<file path="src/rtl/mole_round_ctrl_pkg.sv">
// Shared constants for the whack-a-mole round controller: FSM encoding, LFSR seed/taps,
// speedup step and the timer tick rate.
// Latency: n/a (types, constants, pure functions only).
// Backpressure: n/a.
package mole_round_ctrl_pkg;

  // Clock cycles per 1 Hz timer tick. Set to the real clock rate for silicon builds.
  localparam int CLK_FREQ = 4;

  typedef enum logic [2:0] {
    ST_IDLE   = 3'd0,
    ST_ARM    = 3'd1,
    ST_UP     = 3'd2,
    ST_RESULT = 3'd3,
    ST_OVER   = 3'd4
  } state_t;

  // Fibonacci LFSR, x^8+x^6+x^5+x^4+1, shifting left: feedback from bits 7,5,4,3.
  localparam logic [7:0] LFSR_SEED = 8'hA5;
  localparam logic [7:0] LFSR_TAPS = 8'b1011_1000;

  // Cumulative hits between interval reductions (power of two).
  localparam int SPEEDUP_HITS = 4;

  function automatic logic [7:0] lfsr_next(input logic [7:0] cur);
    return {cur[6:0], ^(cur & LFSR_TAPS)};
  endfunction

  // Nudge the candidate hole by one (mod 8) when it repeats the previous mole.
  function automatic logic [2:0] pick_pos(input logic [2:0] cand, input logic [2:0] prev);
    return (cand == prev) ? cand + 3'd1 : cand;
  endfunction

endpackage

</file>
<file path="src/rtl/mole_round_ctrl_interval_counter.sv">
// Seconds timer: a prescaler makes a tick every CLK_FREQ cycles; count moves once per tick.
// Latency: timeout is combinational in the cycle of the (interval+1)-th tick after reset release.
// Backpressure: none; free-running while rst_n is high.
//
// Ports: clk, rst_n (sync, active-low, loads the interval), dir (0 = count down from
// interval to 0, 1 = count up from 0 to interval), interval, count, timeout.
module interval_counter #(
  parameter int CLK_FREQ = 4,
  parameter int CNT_W    = 3
) (
  input  logic             clk,
  input  logic             rst_n,
  input  logic             dir,
  input  logic [CNT_W-1:0] interval,
  output logic [CNT_W-1:0] count,
  output logic             timeout
);

  localparam int             PRE_W    = (CLK_FREQ > 1) ? $clog2(CLK_FREQ) : 1;
  localparam logic [PRE_W-1:0] PRE_LAST = PRE_W'(CLK_FREQ - 1);

  logic [PRE_W-1:0] pre_cnt;
  logic             tick;
  logic             at_end;

  assign tick    = (pre_cnt == PRE_LAST);
  assign at_end  = dir ? (count == interval) : (count == '0);
  // Firing on the tick that finds count already at its end gives (interval+1) ticks total.
  assign timeout = tick && at_end;

  always_ff @(posedge clk) begin
    if (!rst_n) begin
      pre_cnt <= '0;
      count   <= dir ? '0 : interval;
    end else begin
      pre_cnt <= tick ? '0 : pre_cnt + 1'b1;
      if (tick && !at_end) begin
        count <= dir ? count + 1'b1 : count - 1'b1;
      end
    end
  end

endmodule

</file>
<file path="src/rtl/mole_round_ctrl.sv">
// Whack-a-mole round controller: shows a mole at a pseudo-random hole, scores hits, counts timeouts.
// Latency: hit in cycle N -> score updated, mole_vld=0 in N+1; next mole shown in N+3.
// Backpressure: none; start is a level sampled only in IDLE and OVER, hits only in UP.
//
// Ports: clk, rst_n (sync, active-low), start, hit_vld, hit_pos[2:0] in;
//        mole_vld, mole_pos[2:0], score[SCORE_W-1:0], misses[2:0], time_left[2:0], game_over out.
// Build option: define SPEEDUP_EN to shorten the mole-up interval every 4th hit (floor 1 s).
module mole_round_ctrl #(
  parameter int INTERVAL_INIT = 5,
  parameter int MAX_MISSES    = 3,
  parameter int SCORE_W       = 8
) (
  input  logic               clk,
  input  logic               rst_n,
  input  logic               start,
  input  logic               hit_vld,
  input  logic [2:0]         hit_pos,
  output logic               mole_vld,
  output logic [2:0]         mole_pos,
  output logic [SCORE_W-1:0] score,
  output logic [2:0]         misses,
  output logic [2:0]         time_left,
  output logic               game_over
);
  import mole_round_ctrl_pkg::*;

  localparam logic [2:0] INTERVAL_RST = 3'(INTERVAL_INIT);
  localparam logic [2:0] MISS_LIMIT   = 3'(MAX_MISSES);

  state_t     state;
  state_t     state_nxt;
  logic [7:0] lfsr;
  logic [2:0] interval_cur;
  logic [2:0] timer_count;
  logic       timer_rst_n;
  logic       timeout;
  logic       hit_match;

  assign hit_match   = hit_vld && (hit_pos == mole_pos);
  // ARM restarts the timer so every mole gets a full interval.
  assign timer_rst_n = rst_n & ~(state == ST_ARM);

  interval_counter #(
    .CLK_FREQ (CLK_FREQ),
    .CNT_W    (3)
  ) u_timer (
    .clk      (clk),
    .rst_n    (timer_rst_n),
    .dir      (1'b0),
    .interval (interval_cur),
    .count    (timer_count),
    .timeout  (timeout)
  );

  always_ff @(posedge clk) begin
    if (!rst_n) begin
      state <= ST_IDLE;
    end else begin
      state <= state_nxt;
    end
  end

  always_comb begin
    state_nxt = state;
    mole_vld  = 1'b0;
    game_over = 1'b0;
    time_left = 3'd0;
    case (state)
      ST_IDLE: begin
        if (start) state_nxt = ST_ARM;
      end
      ST_ARM: begin
        state_nxt = ST_UP;
      end
      ST_UP: begin
        mole_vld  = 1'b1;
        time_left = timer_count;
        if (hit_match || timeout) state_nxt = ST_RESULT;
      end
      ST_RESULT: begin
        // misses was already updated on the edge into RESULT.
        state_nxt = (misses == MISS_LIMIT) ? ST_OVER : ST_ARM;
      end
      ST_OVER: begin
        game_over = 1'b1;
        if (start) state_nxt = ST_ARM;
      end
      default: begin
        state_nxt = ST_IDLE;
      end
    endcase
  end

  // Score/misses update on the edge that leaves UP so RESULT already shows the outcome.
  always_ff @(posedge clk) begin
    if (!rst_n) begin
      lfsr     <= LFSR_SEED;
      mole_pos <= '0;
      score    <= '0;
      misses   <= '0;
    end else begin
      lfsr <= lfsr_next(lfsr);
      case (state)
        ST_ARM: begin
          mole_pos <= pick_pos(lfsr[2:0], mole_pos);
        end
        ST_UP: begin
          // A matching hit wins over a simultaneous timeout.
          if (hit_match) begin
            if (score != '1) score <= score + 1'b1;
          end else if (timeout) begin
            misses <= misses + 3'd1;
          end
        end
        ST_OVER: begin
          if (start) begin
            score  <= '0;
            misses <= '0;
          end
        end
        default: ;
      endcase
    end
  end

`ifdef SPEEDUP_EN
  localparam int SPD_BITS = $clog2(SPEEDUP_HITS);

  logic last_hit;

  // last_hit remembers whether the round that just closed was a hit; a saturated
  // score never wraps its low bits, so no further speedups happen once pinned.
  always_ff @(posedge clk) begin
    if (!rst_n) begin
      last_hit     <= 1'b0;
      interval_cur <= INTERVAL_RST;
    end else begin
      if (state == ST_UP) last_hit <= hit_match;
      if (state == ST_RESULT && last_hit && score[SPD_BITS-1:0] == '0 &&
          interval_cur > 3'd1) begin
        interval_cur <= interval_cur - 3'd1;
      end else if (state == ST_OVER && start) begin
        interval_cur <= INTERVAL_RST;
      end
    end
  end
`else
  assign interval_cur = INTERVAL_RST;
`endif

endmodule

</file>
<file path="config.mk">
export PLATFORM = asap7
export DESIGN_NAME = mole_round_ctrl
export DESIGN_NICKNAME = d
export VERILOG_FILES = /design/src/rtl/mole_round_ctrl_pkg.sv /design/src/rtl/mole_round_ctrl_interval_counter.sv /design/src/rtl/mole_round_ctrl.sv
export SDC_FILE = /design/constraint.sdc
export NUM_CORES = 1
export LEC_CHECK = 0
export ABC_CLOCK_PERIOD_IN_PS = 210
export BUFFER_PORTS_ARGS = -buffer_cell BUFx2_ASAP7_75t_R
export CORE_AREA = 1 1 8.3 8.5
export CORNER = BC
export CTS_BUF_LIST = BUFx16f_ASAP7_75t_R
export DETAILED_ROUTE_END_ITERATION = 10
export DIE_AREA = 0 0 9.3 9.5
export GPL_TIMING_DRIVEN = 0
export PLACE_DENSITY = 0.65
export SETUP_SLACK_MARGIN = 15.0
export SLEW_MARGIN = 20
export SYNTH_ARGS = -nofsm -noshare
export SYNTH_HDL_FRONTEND = slang
export SYNTH_SLANG_ARGS = --single-unit
</file>
<file path="constraint.sdc">
# times in ps, capacitances in fF
create_clock -name clk -period 210 [get_ports clk]
set_input_delay 10.5 -clock clk [delete_from_list [all_inputs] [get_ports clk]]
set_output_delay 10.5 -clock clk [all_outputs]
set_load 5 [all_outputs]
</file>
==> results of run 1 <==
==> area by class of cell <==
| type | instances | area [µm²] |
|---|---|---|
| timing repair buffer | 25 | 1.82 |
| multi-input combinational | 121 | 12.7 |
| clock inverter | 3 | 0.160 |
| tap | 54 | 1.57 |
| inverter | 26 | 1.25 |
| sequential | 30 | 8.76 |
| clock buffer | 5 | 1.60 |
| fill | 289 | 24.7 |
| buffer | 2 | 0.146 |
==> placed cells by master, fill, tap and decap left out, drive strengths merged <==
master,netlist,layout
AOI21,1,1
OA211,3,3
OAI21,4,4
NAND2,8,8
NOR2,10,10
OR4,7,7
OR2,7,7
XOR2,7,7
AND2,14,14
XNOR2,7,7
INV,26,29
AO21,6,6
AND4,3,3
DFFHQN,30,30
AND5,3,3
OA21,14,14
BUF,2,32
OA31,1,1
OR3,8,8
OA33,2,2
AND3,16,16
==> worst paths after layout <==
| kind | startpoint | end | slack, ps | depth (start not counted) |
|---|---|---|---|---|
| hold reg to reg | lfsr[6]$_SDFF_PN0_ | lfsr[7]$_SDFF_PN1_ | 30 | 1 |
| setup reg to reg | mole_pos[1]$_SDFFE_PN0P_ | score[4]$_SDFFE_PN0P_ | 20 | 5 |
| hold / removal | rst_n | u_timer.count[2]$_SDFFE_PN1P_ | 9 | 3 |
| setup / recovery | mole_pos[1]$_SDFFE_PN0P_ | score[4]$_SDFFE_PN0P_ | 20 | 5 |
==> metrics by stage <==
step           hold slack, ps  setup slack [ps]  util (%)  area (µm²)
2_1_floorplan            21.5              19.6         -        22.8
3_3_place_gp             30.8              14.6      49.8        26.2
3_5_place_dp             31.1              14.6      49.8        26.2
4_1_cts                  8.58              18.1      53.1        28.0
5_1_grt                  8.69              16.5      53.1        28.0
6_report                 9.14              20.2      53.1        28.0
==> worst reg2reg max path: cells and delay by family (launching register included) <==
kind             cells  stage delay [ps]
flip-flops           1               47
XOR/XNOR             1               29
AO/OA/AOI/OAI        1               16
AND/OR/NAND/NOR      3               88
==> registers in the layout, indices dropped and copies added (netlist names) <==
signal and flops:
mole_pos 3, score 8, lfsr 8, u_timer.pre_cnt 2, misses 3, state 3
u_timer.count 3
==> routing by layer <==
layer	vias to the layer above	global-route usage, %
M7	-	0
M6	0	0
M5	0	3.19
M4	21	2.39
M3	55	11.5
M2	837	11.3
M1	666	-
==> power by group <==
group	internal (mW)	total (mW)	switching [mW]
clock network	0.220	0.321	0.101
logic	0.0536	0.101	0.0475
registers	0.236	0.252	0.0163
==> kinds of logic after synthesis <==
logic type | synth area share, %
AOI/OAI and AO/OA | 14.9
and+or+nand+nor | 30.8
xor gates and xnor gates | 9.83
DFF | 38.3
buffers and inverters | 6.13
==> what timing repair did <==
action | CTS | global route
gates resized for setup | 0 | 1
setup endpoints to repair | 0 | 1
hold endpoints to repair | 0 | 0
==> metrics list, run 1 <==
- The die covers 88.4 µm².
- Input and output buffers added on the ports amount to 25.
- Routability-driven placement finished with a final weighted congestion of 0.510.
* Fraction of final layout cells with drive strength greater than 1: 46.2%
- Core region area: 52.8 µm²
- At the later pin of the worst-skew pair, clock insertion delay measures 32 ps.
- Along the worst path, the maximum fanout reaches 5.
* Final hold violation count: 0
* Area growth from synthesis to layout: 22.7%
- Proportion of synthesized chip area in sequential cells: 38.3%
- Vias in the first global route: 1,534
- The tree built by TritonCTS fans out to 30 sinks.
- Maximum resistive drop on vdd: 6.18 mV
- Leak Pwr: 19.0 nW
- After clock tree synthesis, the flow added hold-fix buffers numbering 0.
* Setup_tns: 0 ps
- In this run the tightest slew margin relative to its limit is 86.1%.
- # setup viols final: 0
* Number of antenna-violating nets in the routed design: 0
* Global route overflow: 0
* Clock edge transition at the registers on the reported setup and hold paths: 8 ps
* Number of max-capacitance violations reported: 0
* # diodes: 0
- Detail Placement HPWL: 305 µm
- In the final routing, the length of wire on M2 measures 166 µm.
* Share of flip-flops with an asynchronous set or reset: 0%
- Setup repair after global routing left no endpoint under its margin.
* Syn Std Cell Area: 22.8 µm²
- Crit path arrival time: 211 ps
- Buffers inserted during clock tree synthesis total 5.
- Initial Utilization: 43.3%
* Cell with the most instances after synthesis: DFFHQNx1_ASAP7_75t_R
* Detailed Routing Iterations Pass 1: 3
- Buffers inserted during post-CTS setup optimization: 0
* Total power: 0.674 mW
* Pins over their slew limit: 0
- Derived from the worst setup path, the maximum achievable clock frequency is 5270 MHz.
- CTS placed an instance of BUFx16f_ASAP7_75t_R at the clock tree root.
- Count of warnings emitted by yosys: 1
- Biggest area consumer among synthesized cells: DFFHQNx1_ASAP7_75t_R
- In the synthesized netlist, the cells that appear most often are DFFHQNx1_ASAP7_75t_R (30), INVx1_ASAP7_75t_R (23), AND2x2_ASAP7_75t_R (14), AND3x1_ASAP7_75t_R (14), OA21x2_ASAP7_75t_R (14).
- Worst clock skew on the final layout: 2.44 ps
- No sink is reached through more buffers than the 2 on the longest clock path.
- After detailed routing, the number of vias per cell comes to 5.94.
- Type of the worst setup path: reg -> reg
- Net Count, Synth: 186
* CP cell instances: XOR2x2 -> AND4x2 -> AND3x4 -> AND5x1 -> OA21x2
- After detailed routing, the average wire length per cell comes to 1.48 µm.
* Height of the die: 9.50 µm
- After layout, the minimum clock period comes to 190 ps.
- The first global-routing pass estimated 634 µm of wire.
- Once placement completed, the tool counted placed cells totaling 258.
* Number of nets in the final layout: 218
- At the pin with the least slew margin, the transition time is 44.6 ps.
- After layout, the worst path uses 90.4% of the clock period.
- Run status: complete, no violations
- Entering global routing, the biggest net connects 11 pins.
- Yosys reg bits: 30
- For this run, design rule violations remaining after detail routing come to 0.
* Die W: 9.30 µm
- Library cell contributing the largest single delay on the critical path: DFFHQNx1_ASAP7_75t_R
- Non-filler instance count after layout: 266
- Count of pins on the block boundary: 26
* Total length of routed M4 wires: 19 µm
- CP delay by family, top: simple AND/OR/NAND/NOR gates
* Wire length on M3: 184 µm
- After detailed routing, no signal wire sits above M5.
* Routed wire length: 393 µm
- PD cells: 24,100 mW/mm²
* Number of H-tree branching levels: 2
* 1st-iter DRT viols: 35
- The worst hold path belongs to the class in -> reg.
- STA classifies the critical path startpoint as a flip-flop.
* Number of core rows: 27
- Overall track demand over capacity in global routing: 5.81%
- After synthesis, the netlist uses 29 different library cells.
- TritonCTS clock tree: done
- Data required, critical path: 231 ps
* Cell count after synthesis: 179
- In this design, the stage delay of the slowest critical-path cell is 47 ps.
- By area the synthesized netlist is led by DFFHQNx1_ASAP7_75t_R (38%), OA21x2_ASAP7_75t_R (6.3%), AND2x2_ASAP7_75t_R (5.4%), AND3x1_ASAP7_75t_R (5.4%), XNOR2x2_ASAP7_75t_R (4.9%).
- Most common flop cell mapped by yosys: DFFHQNx1_ASAP7_75t_R
* Avg Inst Size Synth: 0.128 µm²
- Buf+Inv Stages, Crit Path: 0
- Number of vias after detailed routing: 1,579
- The synthesized design devotes to its leading area cell type 38.3% of total area.
- The worst setup path is captured at a flip-flop.
Power figures use the tool's default switching activity.
==> run 2: changes to the inputs <==
--- a/config.mk
+++ b/config.mk
@@ -6,14 +6,13 @@
 export NUM_CORES = 1
 export LEC_CHECK = 0
 export ABC_CLOCK_PERIOD_IN_PS = 210
-export BUFFER_PORTS_ARGS = -buffer_cell BUFx2_ASAP7_75t_R
 export CORE_AREA = 1 1 8.3 8.5
 export CORNER = BC
 export CTS_BUF_LIST = BUFx16f_ASAP7_75t_R
 export DETAILED_ROUTE_END_ITERATION = 10
 export DIE_AREA = 0 0 9.3 9.5
+export DONT_BUFFER_PORTS = 1
 export GPL_TIMING_DRIVEN = 0
-export PLACE_DENSITY = 0.65
 export SETUP_SLACK_MARGIN = 15.0
 export SLEW_MARGIN = 20
 export SYNTH_ARGS = -nofsm -noshare
==> metrics list, run 2 (synthesis results as in run 1) <==
- Highest clock rate: 5220 MHz (-0.94%)
- Highest-count cells in the layout ignoring fill and taps: DFFHQNx1_ASAP7_75t_R (28), INVx1_ASAP7_75t_R (24), AND2x2_ASAP7_75t_R (14), AND3x1_ASAP7_75t_R (14), OA21x2_ASAP7_75t_R (14)
* Detail Placement HPWL: 316 µm (+3.8%)
* TritonCTS Buffers: 5 (unchanged)
* Routed wire length: 416 µm (+5.9%)
* Pin count of the biggest net entering global routing: 11 (unchanged)
- The wire length on M2 came to 151 µm (-9.0%).
- The starting utilization of the core area came to 43.3% (unchanged).
- The vias after detailed routing was 1,512 (-4.2%).
- Global route overflow: 0 (unchanged)
* Final hold violation count: 0 (unchanged)
* Cell count after placement: 233 (-9.7%)
- Die W: 9.30 µm (unchanged)
- Leak Pwr: 18.2 nW (-4.0%)
- Largest regs: lfsr: 8 flops, score: 8 flops
* Fraction of final layout cells with drive strength greater than 1: 40.8% (-5.4 points)
- The final weighted congestion in routability-driven placement was 0.506 (-0.71%).
- CTS max path bufs: 2 (unchanged)
- The relative slew slack was 84.8% (-1.3 points).
- The die height was 9.50 µm (unchanged).
* Measured slew at the worst slew-check pin: 48.8 ps (+4.18 ps)
- Wire length on M3: 213 µm (+16%)
- Detailed Routing Iterations Pass 1: 3 (unchanged)
- The run finished with clean final reports.
- The number of routed nets with antenna violations is 0 (unchanged).
* Number of H-tree branching levels: 2 (unchanged)
- Root buffer cell: BUFx16f_ASAP7_75t_R
- Path type of the worst min-delay path: in -> reg
* Average routed wire per standard cell: 1.70 µm (+15%)
* Vias in the first global route: 1,545 (+0.72%)
- RSZ-0062 raised after global routing: false
- The total M4 wirelength after detailed routing came to 25 µm (+32%).
- Depth of the worst register-to-register path: 6 (+1)
- Pins over their slew limit: 0 (unchanged)
- Number of max-capacitance violations reported: 0 (unchanged)
* Overall track demand over capacity in global routing: 6.23% (+0.42 points)
- The final critical delay including setup and external delays came to 192 ps (+1.81 ps).
- Wire length of the first global-routing pass: 681 µm (+7.4%)
- Compared with the post-synthesis result, the final layout area differs by 17.4%.
- The worst clock skew was 1.83 ps (-0.605 ps).
- The total design power came to 0.713 mW (+5.9%).
- The depth of the worst hold-timing path is 2 (-1).
- The worst setup path is captured at a flip-flop.
- The critical path is of the reg -> reg type.
- Final worst-path cycle share: 91.2% (+0.86 points)
- Maximum resistive drop on vdd: 5.73 mV (-7.3%)
* Input/output buffers: 0 (-100%)
* Post-route setup slack: 18.4 ps (-1.81 ps)
- The pre-CTS setup slack is 9.86 ps (-4.75 ps).
* Insertion delay of the later-clocked pin in the worst-skew pair: 31 ps (about the same)
- The worst setup path is launched from a flip-flop.
- The worst endpoint required time is 232 ps (about the same).
- Count of pins on the block boundary: 26 (unchanged)
- Clock edge transition at the registers on the reported setup and hold paths: 8 ps (about the same)
- The placeable core area came to 52.8 µm² (unchanged).
- Number of nets in the final layout: 197 (-9.6%)
* Number of remaining DRC errors: 0 (unchanged)
* Number of core rows: 27 (unchanged)
- The critical path arrival was 214 ps (+3 ps).
- TritonCTS clock tree: done
- Worst-path maximum fanout: 7 (+2)
- The power per cell area is 26,600 mW/mm² (+11%).
- Most frequent standard cell in the layout excluding fill and tap cells: DFFHQNx1_ASAP7_75t_R
- Clk sink count: 30 (unchanged)
- The die area is 88.4 µm² (unchanged).
* Final core occ: 50.8% (-2.3 points)
* Non-filler instance count after layout: 245 (-7.9%)
- # diodes: 0 (unchanged)
* 1st-iter DRT viols: 23 (-34%)
- The via-per-instance ratio is 6.17 (+4.0%).
- Setup_tns: 0 ps (unchanged)
* # setup viols final: 0 (unchanged)
-- run 2: changes by cell type in the layout (fill, tap and decap cells not counted), sizes merged --
cell / before / now
BUF: 32 / 12
INV: 29 / 28
-- run 2: final timing paths --
kind                              start  slack, ps                            end
hold / removal                    rst_n          3  u_timer.count[1]$_SDFFE_PN0P_
setup reg to reg  state[0]$_SDFFE_PN0P_         18         misses[2]$_SDFFE_PN0P_
hold reg to reg      lfsr[6]$_SDFF_PN0_         32             lfsr[7]$_SDFF_PN1_
setup / recovery  state[0]$_SDFFE_PN0P_         18         misses[2]$_SDFFE_PN0P_
-- run 2: what timing repair did --
action	4_1_cts	5_1_grt
setup buffers	0	2
hold buffers	2	0
pin swaps	0	1
endpoints found under the hold margin	16	0
setup endpoints to repair	2	2
resized for setup	1	1
-- run 2: through the flow --
stage	instance area (µm²)	hold slack, ps
3_5_place_dp	24.4	22.1
6_report	26.8	3.05
3_3_place_gp	24.4	22.5
5_1_grt	26.8	2.34
4_1_cts	26.6	1.59
2_1_floorplan	22.8	21.5
-- run 2: layout make-up --
type | count | area, µm²
Fill cell | 265 | 25.9
Multi-Input combinational cell | 121 | 12.7
Sequential cell | 30 | 8.78
Clock buffer | 6 | 1.92
Tap cell | 54 | 1.57
Inverter | 26 | 1.25
Timing Repair Buffer | 4 | 0.321
Buffer | 2 | 0.146
Clock inverter | 2 | 0.117
-- run 2: power by group --
part,internal (mW),switching (mW)
Clock,0.262,0.105
Sequential,0.236,0.0165
Combinational,0.0486,0.0452
-- run 2: routing by layer --
layer  global-route usage (%)  share of wire [%]  vias up
M1                          -                  -      624
M2                       10.9                 36      806
M3                       13.5                 51       55
M4                       2.76                6.0       27
M5                       3.14                6.0        0
M6                          0                  0        0
M7                          0                  0        -
-- run 2: worst max-delay path: stages (launching register included) --
cell and delay, ps:
DFFHQNx2_ASAP7_75t_R 48, INVx2_ASAP7_75t_R 9, OR3x2_ASAP7_75t_R 36, INVx6_ASAP7_75t_R 14
AND4x1_ASAP7_75t_R 29, AND5x1_ASAP7_75t_R 32, AO21x2_ASAP7_75t_R 14
==> run 3: changes to the inputs <==
--- a/config.mk
+++ b/config.mk
@@ -13,6 +13,7 @@
 export DIE_AREA = 0 0 9.3 9.5
 export DONT_BUFFER_PORTS = 1
 export GPL_TIMING_DRIVEN = 0
+export MAX_ROUTING_LAYER = M5
 export SETUP_SLACK_MARGIN = 15.0
 export SLEW_MARGIN = 20
 export SYNTH_ARGS = -nofsm -noshare
==> metrics list, run 3 (synthesis results as in run 1) <==
- Number of core rows: 27 (unchanged)
- Number of antenna-violating nets in the routed design: 0 (unchanged)
* Insertion delay of the later-clocked pin in the worst-skew pair: 31 ps (about the same)
- The maximum VDD drop was 5.73 mV (about the same).
- The number of buffers created by CTS came to 5 (unchanged).
- Hold path depth: 2 (unchanged)
- The number of buffers on the longest clock path was 2 (unchanged).
- The final standard cell utilization of the core came to 50.8% (unchanged).
* Setup_tns: 0 ps (unchanged)
- The signal on the critical path passes through INVx2 -> OR3x2 -> INVx6 -> AND4x1 -> AND5x1 -> AO21x2.
- PD cells: 26,600 mW/mm² (about the same)
- Largest regs: lfsr: 8 flops, score: 8 flops
* Count of pins on the block boundary: 26 (unchanged)
- Routed wire length: 414 µm (-0.48%)
* Fill cells: 265 (unchanged)
- Die Footprint: 88.4 µm² (unchanged)
- The tightest min-delay check is of the in -> reg type.
* Avg Vias per Cell: 6.14 (-0.53%)
- Wire length of the first global-routing pass: 684 µm (+0.44%)
- TritonCTS built the clock tree.
- The clock edge transition at the registers on the reported setup and hold paths came to 8 ps (about the same).
- The largest stage delay on the critical path was 48 ps (about the same).
- Pin count of the biggest net entering global routing: 11 (unchanged)
* Worst-path maximum fanout: 7 (unchanged)
* Fraction of final layout cells with drive strength greater than 1: 40.8% (unchanged)
- Library cell contributing the largest single delay on the critical path: DFFHQNx2_ASAP7_75t_R
* Category of the worst setup path launch point: flip-flop
- Pins over their slew limit: 0 (unchanged)
* 1st-iter DRT viols: 18 (-22%)
- Leak Pwr: 18.2 nW (unchanged)
- The maximum clock rate came to 5220 MHz (about the same).
- Final worst-path cycle share: 91.3% (about the same)
* First element of the critical path: state[0]$_SDFFE_PN0P_
* Number of max-capacitance violations reported: 0 (unchanged)
- # diodes: 0 (unchanged)
- Global placer's final weighted congestion: 0.559 (+10%)
- The starting utilization of the core area was 43.3% (unchanged).
* Number of remaining DRC errors: 0 (unchanged)
* Area growth from synthesis to layout: 17.4% (unchanged)
- The worst endpoint required time came to 232 ps (about the same).
* Crit path arrival time: 214 ps (about the same)
* Highest-count cells in the layout ignoring fill and taps: DFFHQNx1_ASAP7_75t_R (28), INVx1_ASAP7_75t_R (24), AND2x2_ASAP7_75t_R (14), AND3x1_ASAP7_75t_R (14), OA21x2_ASAP7_75t_R (14)
* RSZ-0062 raised after global routing: false
* Post-layout minimum cycle time: 192 ps (+0.0673 ps)
* Worst clock skew on the final layout: 1.85 ps (+0.0231 ps)
- Number of vias after detailed routing: 1,504 (-0.53%)
* Overall track demand over capacity in global routing: 8.10% (+1.9 points)
* Max_slew headroom: 84.8% (about the same)
- Number of nets in the final layout: 197 (unchanged)
- Die W: 9.30 µm (unchanged)
* Measured slew at the worst slew-check pin: 48.6 ps (-0.155 ps)
* Input/output buffers: 0 (unchanged)
- Beginning of the worst register-to-register path: state[0]$_SDFFE_PN0P_
* Depth of the worst register-to-register path: 6 (unchanged)
* Startpoint of the most critical hold path: rst_n
- The library cell used most frequently in the layout, excluding fill and tap cells, is DFFHQNx1_ASAP7_75t_R.
- Type of the worst setup path: reg -> reg
* Detailed Routing Iterations Pass 1: 3 (unchanged)
- STA classifies the critical path endpoint as a flip-flop.
- The routed length per placed instance is 1.69 µm (-0.48%).
- The number of levels in the clock H-tree was 2 (unchanged).
- The placeable core area came to 52.8 µm² (unchanged).
* Vias in the first global route: 1,537 (-0.52%)
- The remaining global-route overflow was 0 (unchanged).
- The final count of hold timing violations was 0 (unchanged).
- Detail Placement HPWL: 316 µm (unchanged)
- Root buffer cell: BUFx16f_ASAP7_75t_R
- Height of the die: 9.50 µm (unchanged)
* # setup viols final: 0 (unchanged)
- Run status: complete, no violations
- The smallest hold slack came to 3.11 ps (+0.0605 ps).
* Clk sink count: 30 (unchanged)
-- run 3: cell counts in the layout (fill, tap and decap cells not counted) --
No cell type changed its count.
-- run 3: metrics by stage --
step / total power [mW] / area [µm²] / setup WS, ps / cells
floorplan: 0.341 / 22.8 / 19.6 / 179
global route: 0.727 / 26.8 / 15.6 / 245
finish: 0.713 / 26.8 / 18.3 / 245
global placement: 0.348 / 24.4 / 12.1 / 233
detailed placement: 0.349 / 24.4 / 9.80 / 233
CTS: 0.716 / 26.6 / 16.2 / 243
-- run 3: what timing repair did --
action | CTS | global route
pin swaps | 0 | 1
setup endpoints to repair | 2 | 2
resized for setup | 1 | 1
setup buffers | 0 | 2
hold buffers | 2 | 0
endpoints found under the hold margin | 16 | 0
-- run 3: final timing paths --
kind / slack, ps / end
setup / recovery: 18 / misses[2]$_SDFFE_PN0P_
hold reg to reg: 32 / lfsr[7]$_SDFF_PN1_
setup reg to reg: 18 / misses[2]$_SDFFE_PN0P_
hold / removal: 3 / u_timer.count[1]$_SDFFE_PN0P_
-- run 3: final cells by class --
type / count / area [µm²] / share of cell area, %
buffer: 2 / 0.146 / 0.544
clock buffer: 6 / 1.92 / 7.18
multi-input combinational: 121 / 12.7 / 47.4
clock inverter: 2 / 0.117 / 0.435
timing repair buffer: 4 / 0.321 / 1.20
sequential: 30 / 8.78 / 32.7
tap: 54 / 1.57 / 5.87
inverter: 26 / 1.25 / 4.68
-- run 3: where the power goes --
part           switching (mW)  internal (mW)  leakage, nW
clock                   0.105          0.262         2.02
sequential             0.0165          0.236         4.82
combinational          0.0453         0.0486         11.4
-- run 3: routing by layer --
| metal | track usage [%] | vias to the layer above | wire (µm) |
|---|---|---|---|
| M4 | 2.66 | 25 | 25 |
| M3 | 13.6 | 57 | 213 |
| M7 | - | - | 0 |
| M2 | 11.0 | 798 | 151 |
| M1 | - | 624 | - |
| M5 | 3.04 | 0 | 24 |
| M6 | - | 0 | 0 |
-- run 3: worst max-delay path, delay by kind of cell (launching register included) --
| kind | cells | cell delay, ps |
|---|---|---|
| simple gates | 3 | 96 |
| flops | 1 | 48 |
| buf+inv | 2 | 23 |
| compound gates | 1 | 14 |
